===== src/rtl/pll_cfg_responder.sv =====
// Avalon-MM stand-in for the PLL reconfiguration port: shadow divider registers,
// a modelled busy window (optionally stalling via waitrequest), commit, then relock.
module pll_cfg_responder #(
  parameter int BUSY_CYCLES = 16,
  parameter int LOCK_CYCLES = 8
) (
  input  logic        clk_sys,
  input  logic        reset,
  input  logic [5:0]  mgmt_address,
  input  logic        mgmt_write,
  input  logic [31:0] mgmt_writedata,
  input  logic        mgmt_read,
  output logic [31:0] mgmt_readdata,
  output logic        mgmt_waitrequest,
  output logic [8:0]  n_div,
  output logic [8:0]  m_div,
  output logic [8:0]  c0_div,
  output logic [31:0] m_frac,
  output logic        cfg_applied,
  output logic        locked
);

  localparam int CNT_MAX = (BUSY_CYCLES > LOCK_CYCLES) ? BUSY_CYCLES : LOCK_CYCLES;
  localparam int CW      = $clog2(CNT_MAX + 1);

  localparam logic [5:0] A_MODE   = 6'd0;
  localparam logic [5:0] A_STATUS = 6'd1;
  localparam logic [5:0] A_START  = 6'd2;
  localparam logic [5:0] A_N      = 6'd3;
  localparam logic [5:0] A_M      = 6'd4;
  localparam logic [5:0] A_C0     = 6'd5;
  localparam logic [5:0] A_MFRAC  = 6'd7;

  typedef enum logic [1:0] {S_IDLE, S_BUSY, S_RELOCK} state_t;

  state_t        r_state;
  logic [CW-1:0] r_cnt;
  logic          r_mode;
  logic [31:0]   r_n_sh, r_m_sh, r_c0_sh, r_mfrac_sh;
  logic [8:0]    r_n_div, r_m_div, r_c0_div;
  logic [31:0]   r_m_frac;
  logic          r_wait, r_applied, r_locked;

  logic          w_wr_ok;
  logic          w_start;
  logic [31:0]   w_rdata;

  // Counter word [16:0] -> divide; a zero half-count means 256, sum wraps at 9 bits.
  function automatic logic [8:0] f_div(input logic [16:0] w);
    logic [8:0] hi, lo;
    hi = (w[15:8] == 8'd0) ? 9'd256 : {1'b0, w[15:8]};
    lo = (w[7:0]  == 8'd0) ? 9'd256 : {1'b0, w[7:0]};
    return w[16] ? 9'd1 : 9'(hi + lo);
  endfunction

  assign w_wr_ok = mgmt_write && !r_wait;
  assign w_start = w_wr_ok && (mgmt_address == A_START) && (r_state != S_BUSY);

  always_ff @(posedge clk_sys or posedge reset) begin
    if (reset) begin
      r_state    <= S_RELOCK;
      r_cnt      <= CW'(LOCK_CYCLES);
      r_mode     <= 1'b0;
      r_n_sh     <= '0;
      r_m_sh     <= '0;
      r_c0_sh    <= '0;
      r_mfrac_sh <= '0;
      r_n_div    <= 9'd1;
      r_m_div    <= 9'd1;
      r_c0_div   <= 9'd1;
      r_m_frac   <= '0;
      r_wait     <= 1'b0;
      r_applied  <= 1'b0;
      r_locked   <= 1'b0;
    end else begin
      r_applied <= 1'b0;

      // Shadow writes go through in any state once the transfer is not stalled.
      if (w_wr_ok) begin
        case (mgmt_address)
          A_MODE:  r_mode     <= mgmt_writedata[0];
          A_N:     r_n_sh     <= mgmt_writedata;
          A_M:     r_m_sh     <= mgmt_writedata;
          A_C0:    r_c0_sh    <= mgmt_writedata;
          A_MFRAC: r_mfrac_sh <= mgmt_writedata;
          default: ;
        endcase
      end

      case (r_state)
        S_IDLE: begin
          if (w_start) begin
            r_state  <= S_BUSY;
            r_cnt    <= CW'(BUSY_CYCLES);
            r_wait   <= !r_mode;
            r_locked <= 1'b0;
          end
        end
        S_BUSY: begin
          if (r_cnt == CW'(1)) begin
            r_state   <= S_RELOCK;
            r_cnt     <= CW'(LOCK_CYCLES);
            r_wait    <= 1'b0;
            r_applied <= 1'b1;
            r_locked  <= 1'b0;
            r_n_div   <= f_div(r_n_sh[16:0]);
            r_m_div   <= f_div(r_m_sh[16:0]);
            r_c0_div  <= f_div(r_c0_sh[16:0]);
            r_m_frac  <= r_mfrac_sh;
          end else begin
            r_cnt <= r_cnt - CW'(1);
          end
        end
        S_RELOCK: begin
          if (w_start) begin
            r_state <= S_BUSY;
            r_cnt   <= CW'(BUSY_CYCLES);
            r_wait  <= !r_mode;
          end else if (r_cnt == CW'(1)) begin
            r_state  <= S_IDLE;
            r_locked <= 1'b1;
          end else begin
            r_cnt <= r_cnt - CW'(1);
          end
        end
        default: begin
          r_state <= S_RELOCK;
          r_cnt   <= CW'(LOCK_CYCLES);
        end
      endcase
    end
  end

  // Read path sees register values before any same-cycle write lands.
  always_comb begin
    w_rdata = '0;
    if (mgmt_read) begin
      case (mgmt_address)
        A_MODE:   w_rdata = {31'd0, r_mode};
        A_STATUS: w_rdata = {31'd0, (r_state != S_BUSY)};
        A_N:      w_rdata = r_n_sh;
        A_M:      w_rdata = r_m_sh;
        A_C0:     w_rdata = r_c0_sh;
        A_MFRAC:  w_rdata = r_mfrac_sh;
        default:  w_rdata = '0;
      endcase
    end
  end

  assign mgmt_readdata    = w_rdata;
  assign mgmt_waitrequest = r_wait;
  assign n_div            = r_n_div;
  assign m_div            = r_m_div;
  assign c0_div           = r_c0_div;
  assign m_frac           = r_m_frac;
  assign cfg_applied      = r_applied;
  assign locked           = r_locked;

endmodule


===== config.mk =====
export PLATFORM = ihp-sg13g2
export DESIGN_NAME = pll_cfg_responder
export DESIGN_NICKNAME = d
export VERILOG_FILES = /design/src/rtl/pll_cfg_responder.sv
export SDC_FILE = /design/constraint.sdc
export NUM_CORES = 1
export LEC_CHECK = 0
export BUFFER_PORTS_ARGS = -buffer_cell sg13g2_buf_2
export CAP_MARGIN = 5
export CORE_UTILIZATION = 42
export CTS_CLUSTER_SIZE = 8
export DETAILED_ROUTE_END_ITERATION = 10
export HOLD_SLACK_MARGIN = 0.02
export MAX_ROUTING_LAYER = Metal4
export PLACE_DENSITY = 0.68
export SETUP_SLACK_MARGIN = 0.15
export SYNTH_ARGS = -nofsm -noshare
export SYNTH_HDL_FRONTEND = slang
export SYNTH_SLANG_ARGS = --single-unit
export TNS_END_PERCENT = 30

===== constraint.sdc =====
create_clock -name clk_sys -period 4.45 [get_ports clk_sys]
set_input_delay 0.6675 -clock clk_sys [delete_from_list [all_inputs] [get_ports clk_sys]]
set_output_delay 0.6675 -clock clk_sys [all_outputs]
set_load 0.01 [all_outputs]

**After elaboration in Yosys (flattened, before gate mapping)**

Index checks and enable logic that the tools add are counted.

- Logic and storage cells: 91
- Register bits: 198
- Input port bits: 42
- Output and inout port bits: 94

- Reduce and logical (&&, ||, !) cells: 26
- Equal/unequal tests: 17
- $add $sub $neg: 4
- Multiplexer cells: 30

Operators by type and width:

| kind | number |
|---|---|
| $pmux W32 S6 | 1 |
| $mux W9 | 9 |
| $logic_not A8 Y1 | 6 |
| $mux W32 | 1 |
| $add A9 B9 Y9 | 3 |
| $mux W5 | 4 |
| $eq A6 B3 Y1 const B | 3 |
| $pmux W5 S3 | 1 |
| $reduce_and A2 Y1 | 7 |
| $eq A6 B2 Y1 const B | 2 |
| $mux W2 | 4 |
| $ne A2 B2 Y1 const B | 4 |
| $mux W1 | 7 |
| $eq A6 B1 Y1 const B | 1 |
| $logic_not A6 Y1 | 1 |
| $ne A3 B3 Y1 const B | 2 |
| $pmux W2 S3 | 1 |
| $reduce_and A3 Y1 | 2 |
| $eq A5 B1 Y1 const B | 1 |
| $reduce_and A5 Y1 | 1 |
| $sub A5 B1 Y5 const B | 1 |
| $ne A2 B1 Y1 const B | 2 |
| $logic_and A1 B1 Y1 | 3 |
| $pmux W1 S3 | 1 |
| other kinds (8) | 9 |

**Depth between registers and ports, before layout**

Gate-level depths: netlist of run 1.

- Depth after elaboration: 6
- Depth in mapped cells: 11
- Gate-level depth less buffers: 8

**Least setup slack after synthesis of run 1**

OpenSTA, ideal clock, no wires.

- Kind: input port to output port
- Start: input mgmt_address[3]
- End: output mgmt_readdata[12]
- Arrival: 1.432 ns
- Cell stages on the path: 7
- Buffers on the path: 2
- Path slack: 2.350 ns
- Cell sequence: nor3_2 > nand2_1 > nor3_1 > buf_2 > buf_1 > a22oi_1 > a21oi_1

- Cells in the longest elaborated chain, start to end: 3
- Elaborated cells between the ends (all ways): 8
- Those cells by class: eq/ne (5); mux (2); reduce/logical (1)

RTL lines:

| item | line | text |
|---|---|---|
| start, declared | 9 | `input logic [5:0] mgmt_address,` |
| $eq A6 B3 Y1, or another cell as far along | 138 | `case (mgmt_address)` |
| $pmux W32 S6 (*) | 138 |  |
| $mux W32 (*) | 137 | `if (mgmt_read) begin` |
| end, declared | 13 | `output logic [31:0] mgmt_readdata,` |

Mark *: on every way between the ends. The rest lies on a longest branch, timed or not.

**Worst setup path after layout of run 1**

- Start: input mgmt_address[3]
- End: output mgmt_readdata[17]

The elaborated chain is that of the path after synthesis.

==> results of run 1 <==
[critical path: cells and delay by family]
family	cells	cell delay, ns
buf+inv	4	0.68
simple gates	3	0.61
compound gates	2	0.22
[area by class of cell]
type / count / area, um2 / share of cell area [%]
timing repair buffer: 230 / 1920 / 9.35
inverter: 20 / 122 / 0.593
clock buffer: 49 / 1500 / 7.34
multi-input combinational: 578 / 7220 / 35.2
clock inverter: 6 / 32.7 / 0.159
sequential: 198 / 9700 / 47.3
[logic make-up after synthesis]
logic type,Yosys count,synth area share [%]
flops,198,53.7
simple gates,193,9.86
buf+inv,119,6.36
mux,163,16.4
xor+xnor,44,3.53
compound gates,178,10.2
[path summary, 6_finish.rpt]
path | start | end | slack (ns)
worst max-delay path | mgmt_address[3] | mgmt_readdata[17] | 1.60
max in group asynchronous | reset | r_mfrac_sh[4] | 2.67
worst min register to register | m_div[2] | m_div[2] | 0.28
worst max register to register | r_cnt[1] | c0_div[2] | 2.38
worst min-delay path | m_div[2] | m_div[2] | 0.28
min in group asynchronous | reset | r_cnt[1] | 0.71
[Yosys cell counts, types with 14 or more instances]
library cell  count  area (um2)
a21o_1           18         229
a21oi_1          54         490
a22oi_1          70         759
buf_1            53         385
buf_2            23         209
dfrbpq_1        198        9700
inv_1            19         103
mux2_1          163        2960
nand2_1          55         399
nand3_1          18         163
nor3_1           18         163
nor4_1           14         152
o21ai_1          29         263
xnor2_1          31         450
[where the power goes]
| part | internal [mW] | switching (mW) | total [mW] |
|---|---|---|---|
| logic | 0.175 | 0.168 | 0.344 |
| registers | 2.60 | 0.105 | 2.70 |
| clock network | 1.07 | 0.549 | 1.62 |
[sequential cells by signal, summed over array words and instances (netlist names)]
| name | count |
|---|---|
| r_mfrac_sh | 32 |
| r_cnt | 5 |
| r_state | 2 |
| n_div | 9 |
| locked | 1 |
| r_mode | 1 |
| r_c0_sh | 32 |
| m_frac | 32 |
| m_div | 9 |
| mgmt_waitrequest | 1 |
| r_n_sh | 32 |
| r_m_sh | 32 |
| c0_div | 9 |
| cfg_applied | 1 |
[metrics by stage]
step / cells / power, mW
6_report: 1081 / 4.67
5_1_grt: 1081 / 4.81
3_5_place_dp: 1026 / 3.07
3_3_place_gp: 1026 / 3.06
4_1_cts: 1081 / 4.68
2_1_floorplan: 895 / 3.02
[layout by cell type, fill, tap and decap left out, drive strengths merged, types with 4 or more instances in the layout]
| cell | instances |
|---|---|
| buf | 279 |
| dfrbpq | 198 |
| mux2 | 163 |
| a22oi | 70 |
| nand2 | 58 |
| a21oi | 55 |
| xnor2 | 31 |
| o21ai | 29 |
| inv | 26 |
| nor3 | 19 |
| nand3 | 18 |
| a21o | 18 |
| nor2 | 16 |
| nor4 | 14 |
| and2 | 14 |
| xor2 | 13 |
| or2 | 12 |
| nand2b | 12 |
| nand3b | 10 |
| nand4 | 6 |
| a221oi | 6 |
| or4 | 5 |
| nor2b | 4 |
[metal layers]
layer	global-route usage [%]	part of all wire [%]	vias to the layer above
Metal1	-	-	3698
Metal2	19.2	51	3325
Metal3	14.4	48	92
Metal4	0	1.2	0
Metal5	-	0	-
==> impl_results.md, run 1 <==
* Design Area, Final at 20500 um2
* Ys flop type: dfrbpq_1
* Slowest stage cell on the critical path: nor3_1
* RSZ-0062 raised after global routing: false
* Placer Congestion at 0.656
* I/O pin cnt at 136
* Max-fanout violation count at 1
* Final WS setup at 1.60 ns
* Resized Gates After CTS at 0
* Metal3 WL at 17700 um
* Final core occ at 48.5%
* CTS Buf Count at 49
* Antenna violations before repair at 0
* Post-Syn Area at 18100 um2
* Crit end category: primary output
* Max-slew violations at 0
* Largest net degree at the start of global routing at 17
* Yosys warnings at 1
* Clock Latency Late Sink at 0.37 ns
* Final Cycle Share at 64.0%
* # Max-Cap Violations at 0
* Clk buf depth at 3
* Layout net count at 1119
* First-pass GRT wire length at 55900 um
* Detail Route Metal4 WL at 454 um
* HP Class: flip-flop to flip-flop
* Initial core utilization at 42.8%
* Iteration-0 DRC Markers at 397
* CTS tree: done
* DRC viols at 0
* Dpl hpwl at 28500 um
* Max IR drop VDD at 0.00272 V
* Clock Skew at 0.00854 ns
* DRT antenna net count at 0
* Chip Width at 242 um
* Share of cells above drive strength 1 at 18.3%
* Status: complete, but fails checks
* Critical path type: input port to primary output
* Failing checks: max-fanout violations
* Site Rows at 54
* CP max FO at 8
* Worst endpoint required time at 3.78 ns
* H-tree levels at 5
* Final wirelength at 36700 um
* Tapcell Cnt at 0
* Drt wl/cell at 34.0 um
* Vias/cell at 6.58
* Least-Margin Pin Slew at 0.435 ns
* Critical path cell sequence: buf_2 > nor3_2 > nand2_1 > nor3_1 > buf_1 > buf_1 > a22oi_1 > a21oi_1 > buf_2
* Vias in the first global route at 7672
* #FFs+latches synth at 198
* Post-CTS Setup Inserts at 0
* Mapped Avg Cell Area at 20.2 um2
* Buffers added on ports at 135
* Fill count at 2343
* DP Area at 19000 um2
* Clock transition at path regs at 0.03 ns
* R2R cell count at 10
* Post-Place Worst Slack at 1.60 ns
* WL Metal2 at 18600 um
* Max incr delay on CP at 0.37 ns
* Drt pass-1 iters at 4
* Fin. Hold Viols at 0
* Clock root buffer: buf_8
* Grt ovf at 0
* Die Footprint at 58800 um2
* WP data arrival at 2.18 ns
* Gr usage total at 11.5%
* Tmin final at 2.85 ns
* Antenna cells at 0
* Die boundary height at 242 um
* Pwr dens at 228 nW/um2
* Hold path cells at 2
* Vias at 7115
* Mapped Cells at 895
* Syn nets at 937
* Area delta synth->final at 13.4%
* Post-synthesis cell type count at 36
* Hold Buf Count CTS at 0
* Min Hold Slack at 0.283 ns
* Rel. slew slack at 82.7%
* Leakage power at 1500 nW
* Core area at 42200 um2
* Register area share after synthesis at 53.7%
* CTS Sinks at 198
* Finish-stage setup viols at 0
* Setup TNS at 0 ns
* Setup crit start kind: input port
* Max Clock Freq at 0.351 GHz
(Power assumes the default switching activity.)
==> run 2, diff against run 1 <==
==> constraint.sdc (replaced) <==
create_clock -name clk_sys -period 2.35 [get_ports clk_sys]
set_input_delay 0.3525 -clock clk_sys [delete_from_list [all_inputs] [get_ports clk_sys]]
set_output_delay 0.3525 -clock clk_sys [all_outputs]
set_load 0.01 [all_outputs]
==> run 2 against run 1 <==
- the flow still finishes with violations (max-fanout violations)
- critical path depth down 1
- sequential cell count is the same
- utilization is 0.28 points higher
- setup slack worse by 1.3 ns
- final cell count rose by 0.65%
- register-to-register slack got worse by 1.8 ns
- sequential power is 90% higher
- cell area up 0.58%
- power rose by 89%
- count of clock-buffer cells in the layout is the same
- largest cell class unchanged
- highest routed layer unchanged
==> impl_results.md, run 2 (synthesis results as in run 1) <==
* Final WS setup at 0.289 ns
* Crit end category: primary output
* Internal Dissipation at 7.28 mW
* Max Clock Freq at 0.485 GHz
* Grt ovf at 0
* Clock Latency Late Sink at 0.38 ns
* Finish-stage setup viols at 0
* Max IR drop VDD at 0.00459 V
* H-tree levels at 5
* Post-Place Worst Slack at 0.275 ns
* CTS tree: done
* Drt wl/cell at 33.8 um
* Max-slew violations at 0
* I/O pin cnt at 136
* Setup TNS at 0 ns
* Worst endpoint required time at 2.00 ns
* DRC viols at 0
* Fin. Hold Viols at 0
* First-pass GRT wire length at 55600 um
* Max-fanout violation count at 1
* Area delta synth->final at 14.1%
* Setup crit start kind: input port
* Least-Margin Pin Slew at 0.481 ns
* Antenna cells at 0
* Reg-to-Reg Start: r_cnt[1]
* CP max FO at 8
* Clock root buffer: buf_8
* R2R cell count at 7
* Placer Congestion at 0.674
* CP startpoint: mgmt_address[3]
* Antenna violations before repair at 0
* Pwr dens at 428 nW/um2
* Layout net count at 1126
* Placed cell count at 1033
* HP Class: input port to flip-flop
* Chip Width at 242 um
* Die boundary height at 242 um
* Die Footprint at 58800 um2
* Site Rows at 54
* Tmin final at 2.06 ns
* Sw frac at 17.5%
* Reg2reg setup slack at 0.57 ns
* Failing checks: max-fanout violations
* Largest net degree at the start of global routing at 17
* Combinational power share at 7.4%
* Multi-input gate area at 7230 um2
* Fill count at 2320
* Critical path type: input port to primary output
* CTS Buf Count at 49
* Iteration-0 DRC Markers at 429
* DRT antenna net count at 0
* Clock power frac at 34.6%
* Dpl hpwl at 28400 um
* Clock transition at path regs at 0.03 ns
* Drt pass-1 iters at 4
* Vias at 7253
* Rel. slew slack at 80.8%
* Final Cycle Share at 87.7%
* Clk buf depth at 3
* Post-Layout Cell Count at 1088
* Reg2reg end: m_frac[8]
* Core area at 42200 um2
* Gr usage total at 11.5%
* Net Sw Power at 1.54 mW
* # Max-Cap Violations at 0
* Sequential power share at 58.1%
* Crit path to: mgmt_readdata[29]
* WP data arrival at 1.71 ns
* Sequential cell area at 9700 um2
* Status: complete, but fails checks
* RSZ-0062 raised after global routing: false
* CTS Sinks at 198
* Vias/cell at 6.67
* Share of cells above drive strength 1 at 19.5%
* Buffers added on ports at 135
* Tapcell Cnt at 0
* Final wirelength at 36700 um
* Initial core utilization at 42.8%
* Clock Skew at 0.00584 ns
* Leakage power at 1500 nW
* Most frequent cells in the layout: dfrbpq_1 (198), mux2_1 (163), buf_2 (145)
* Vias in the first global route at 7706
* Most common cell after layout, fill and taps aside: dfrbpq_1
-- run 2: cell count changes in the layout (fill, tap and decap cells not counted), sizes merged --
cell / change
buf: +7
-- run 2: power by group through the flow --
stage | registers [mW] | logic, mW | clock network [mW]
floorplan | 5.03 | 0.644 | 0
global placement | 5.16 | 0.631 | 0
detailed placement | 5.17 | 0.648 | 0
CTS | 5.13 | 0.651 | 3.08
global route | 5.16 | 0.721 | 3.22
finish | 5.13 | 0.651 | 3.05
-- run 2: layout make-up --
| class | instances | area share (%) |
|---|---|---|
| Multi-Input combinational cell | 578 | 35.1 |
| Clock buffer | 49 | 7.30 |
| Inverter | 20 | 0.616 |
| Sequential cell | 198 | 47.0 |
| Clock inverter | 6 | 0.158 |
| Timing Repair Buffer | 237 | 9.81 |
-- run 2: critical path, stage by stage --
cell and delay [ns]:
buf_2 0.06, nor3_2 0.13, nand2_1 0.13, nor2_1 0.40, buf_2 0.26, a22oi_1 0.09, a21oi_1 0.15, buf_2 0.13
-- run 2: through the flow --
stage | utilization (%) | area [um2] | hold slack, ns | total power, mW
after global placement | 45.2 | 19100 | 0.272 | 5.79
final | 48.8 | 20600 | 0.191 | 8.83
after CTS | 48.8 | 20600 | 0.167 | 8.86
after global routing | 48.8 | 20600 | 0.162 | 9.10
after floorplan | - | 18100 | 0.272 | 5.68
after detailed placement | 45.2 | 19100 | 0.279 | 5.81
-- run 2: timing repair --
item                                    CTS  global route
setup buffers                             0             0
hold buffers                              0             0
endpoints found under the setup margin    0             2
resized for setup                         0             1
-- run 2: layer usage --
metal | GRT usage, % | wire, um
Metal5 | - | 0
Metal4 | 0 | 687
Metal3 | 14.2 | 17600
Metal2 | 19.4 | 18400
-- run 2: how the worst min path moves through the flow --
stage	from	end	slack (ns)	cells past startpoint
floorplan	r_mode	mgmt_waitrequest	0.27	1
global placement	m_div[2]	m_div[2]	0.27	2
detailed placement	c0_div[3]	c0_div[3]	0.28	2
CTS	mgmt_writedata[26]	r_n_sh[26]	0.17	2
global route	mgmt_writedata[18]	r_m_sh[18]	0.16	2
finish	mgmt_writedata[26]	r_n_sh[26]	0.19	2
==> run 3, diff against run 2 <==
--- a/config.mk
+++ b/config.mk
@@ -7,12 +7,12 @@
 export LEC_CHECK = 0
 export BUFFER_PORTS_ARGS = -buffer_cell sg13g2_buf_2
 export CAP_MARGIN = 5
-export CORE_UTILIZATION = 42
-export CTS_CLUSTER_SIZE = 8
+export CORE_UTILIZATION = 40
+export CTS_CLUSTER_SIZE = 4
 export DETAILED_ROUTE_END_ITERATION = 10
 export HOLD_SLACK_MARGIN = 0.02
 export MAX_ROUTING_LAYER = Metal4
-export PLACE_DENSITY = 0.68
+export PLACE_DENSITY = 0.65
 export SETUP_SLACK_MARGIN = 0.15
 export SYNTH_ARGS = -nofsm -noshare
 export SYNTH_HDL_FRONTEND = slang
==> run 3 against run 2 <==
- the flow still finishes with violations (max-fanout violations)
- register-to-register slack gained 0.11 ns
- final cell count about the same
- sequential cell count is the same
- non-clock buffer count rose by 1
- hold slack improved by 0.00061 ns
- power hardly changed
- cell area decreased by 0.23%
- count of clock-buffer cells in the layout did not move
- die area grew 4.3%
- clock skew grew 0.016 ns
- largest power group unchanged
==> impl_results.md, run 3 (synthesis results as in run 1) <==
* Status: complete, but fails checks
* Failing checks: max-fanout violations
* Fin. Hold Viols at 0
* Max incr delay on CP at 0.25 ns
* Drt pass-1 iters at 4
* R2R cell count at 8
* Max-slew violations at 0
* Area delta synth->final at 13.8%
* Clk buf depth at 3
* Max-fanout violation count at 1
* Die boundary height at 248 um
* Reg-to-Reg Start: r_cnt[0]
* Max IR drop VDD at 0.00532 V
* Net Sw Power at 1.55 mW
* Crit path to: mgmt_readdata[21]
* Clock Latency Late Sink at 0.39 ns
* DRT antenna net count at 0
* H-tree levels at 5
* Max Clock Freq at 0.497 GHz
* Final wirelength at 36500 um
* Rel. slew slack at 87.9%
* Share of cells above drive strength 1 at 18.7%
* Sw frac at 17.5%
* Fill count at 2563
* Vias/cell at 6.55
* First-pass GRT wire length at 54900 um
* Clock power frac at 34.6%
* Pwr dens at 429 nW/um2
* Buffers added on ports at 135
* Antenna cells at 0
* Chip Width at 248 um
* Path length in cells of the critical path at 9
* Clock transition at path regs at 0.03 ns
* Tapcell Cnt at 0
* Crit end category: primary output
* Leakage power at 1600 nW
* Most frequent cells in the layout: dfrbpq_1 (198), mux2_1 (163), buf_2 (141)
* Slowest stage cell on the critical path: buf_1
* Initial core utilization at 41.0%
* RSZ-0062 raised after global routing: false
* Sequential power share at 58.0%
* Critical path cell sequence: buf_2 > nor3_2 > nand2b_2 > nor3_1 > buf_1 > buf_1 > a22oi_1 > a21oi_1 > buf_2
* CP max FO at 8
* Drt wl/cell at 33.5 um
* # Max-Cap Violations at 0
* DRC viols at 0
* Grt ovf at 0
* Resized Gates After CTS at 0
* Cell family with most CP delay: buffers and inverters
* Vias at 7132
* CTS Buf Count at 49
* Die Footprint at 61300 um2
* WP buf/inv at 4
* Clock root buffer: buf_8
* Most common cell after layout, fill and taps aside: dfrbpq_1
* Vias in the first global route at 7609
* Post-CTS Setup Inserts at 0
* Combinational power share at 7.4%
* CP startpoint: mgmt_address[3]
* Gr usage total at 10.8%
* Setup TNS at 0 ns
* Reg2reg setup slack at 0.68 ns
* Finish-stage setup viols at 0
* Worst endpoint required time at 2.00 ns
* I/O pin cnt at 136
* Layout net count at 1127
* Least-Margin Pin Slew at 0.303 ns
* CTS tree: done
* Iteration-0 DRC Markers at 363
* Largest net degree at the start of global routing at 17
* Reg2reg end: c0_div[7]
* Hold Buf Count CTS at 0
* Placer Congestion at 0.656
* Final core occ at 46.6%
* Site Rows at 55
* Dpl hpwl at 28700 um
* Internal Dissipation at 7.28 mW
* Final Cycle Share at 85.6%
* CTS Sinks at 198
* Setup crit start kind: input port
* Core area at 44100 um2
* Tmin final at 2.01 ns
* Clock Skew at 0.0218 ns
* Sequential cell area at 9700 um2
* Critical path type: input port to primary output
* HP Class: input port to flip-flop
* Antenna violations before repair at 0
* WP data arrival at 1.66 ns
* Multi-input gate area at 7220 um2
run 3: worst min-delay path by stage:
stage	start	to	slack [ns]	cells after the start
3_3_place_gp	n_div[4]	n_div[4]	0.27	2
5_1_grt	mgmt_writedata[11]	r_c0_sh[11]	0.13	2
4_1_cts	mgmt_writedata[29]	r_mfrac_sh[29]	0.17	2
3_5_place_dp	m_div[4]	m_div[4]	0.28	2
2_1_floorplan	r_mode	mgmt_waitrequest	0.27	1
6_report	mgmt_writedata[15]	r_c0_sh[15]	0.19	2
run 3: final cells by class:
cell class | count | share of cell area, %
multi-input cells | 578 | 35.1
inverters | 20 | 0.617
repair buffers | 238 | 9.64
flip-flops and latches | 198 | 47.2
clock buffers | 49 | 7.31
clock inverters | 6 | 0.159
run 3: per-stage QoR:
| stage | std cells | total power [mW] | hold slack [ns] | worst slack [ns] | cell area (um2) |
|---|---|---|---|---|---|
| floorplan | 895 | 5.68 | 0.272 | 0.880 | 18100 |
| global placement | 1034 | 5.79 | 0.273 | 0.343 | 19000 |
| detailed placement | 1034 | 5.81 | 0.275 | 0.331 | 19000 |
| CTS | 1089 | 8.85 | 0.170 | 0.335 | 20600 |
| global route | 1089 | 9.10 | 0.129 | 0.190 | 20600 |
| finish | 1089 | 8.83 | 0.191 | 0.340 | 20600 |
run 3: power by group through the flow:
stage / clock [mW] / combinational [mW] / sequential, mW
finish: 3.06 / 0.654 / 5.12
global route: 3.22 / 0.725 / 5.15
CTS: 3.08 / 0.654 / 5.12
detailed placement: 0 / 0.651 / 5.16
global placement: 0 / 0.636 / 5.15
floorplan: 0 / 0.644 / 5.03
run 3: layer usage:
metal,GRT usage [%],routed length (um)
Metal3,13.6,17500
Metal4,0,786
Metal2,18.1,18100
Metal5,-,0
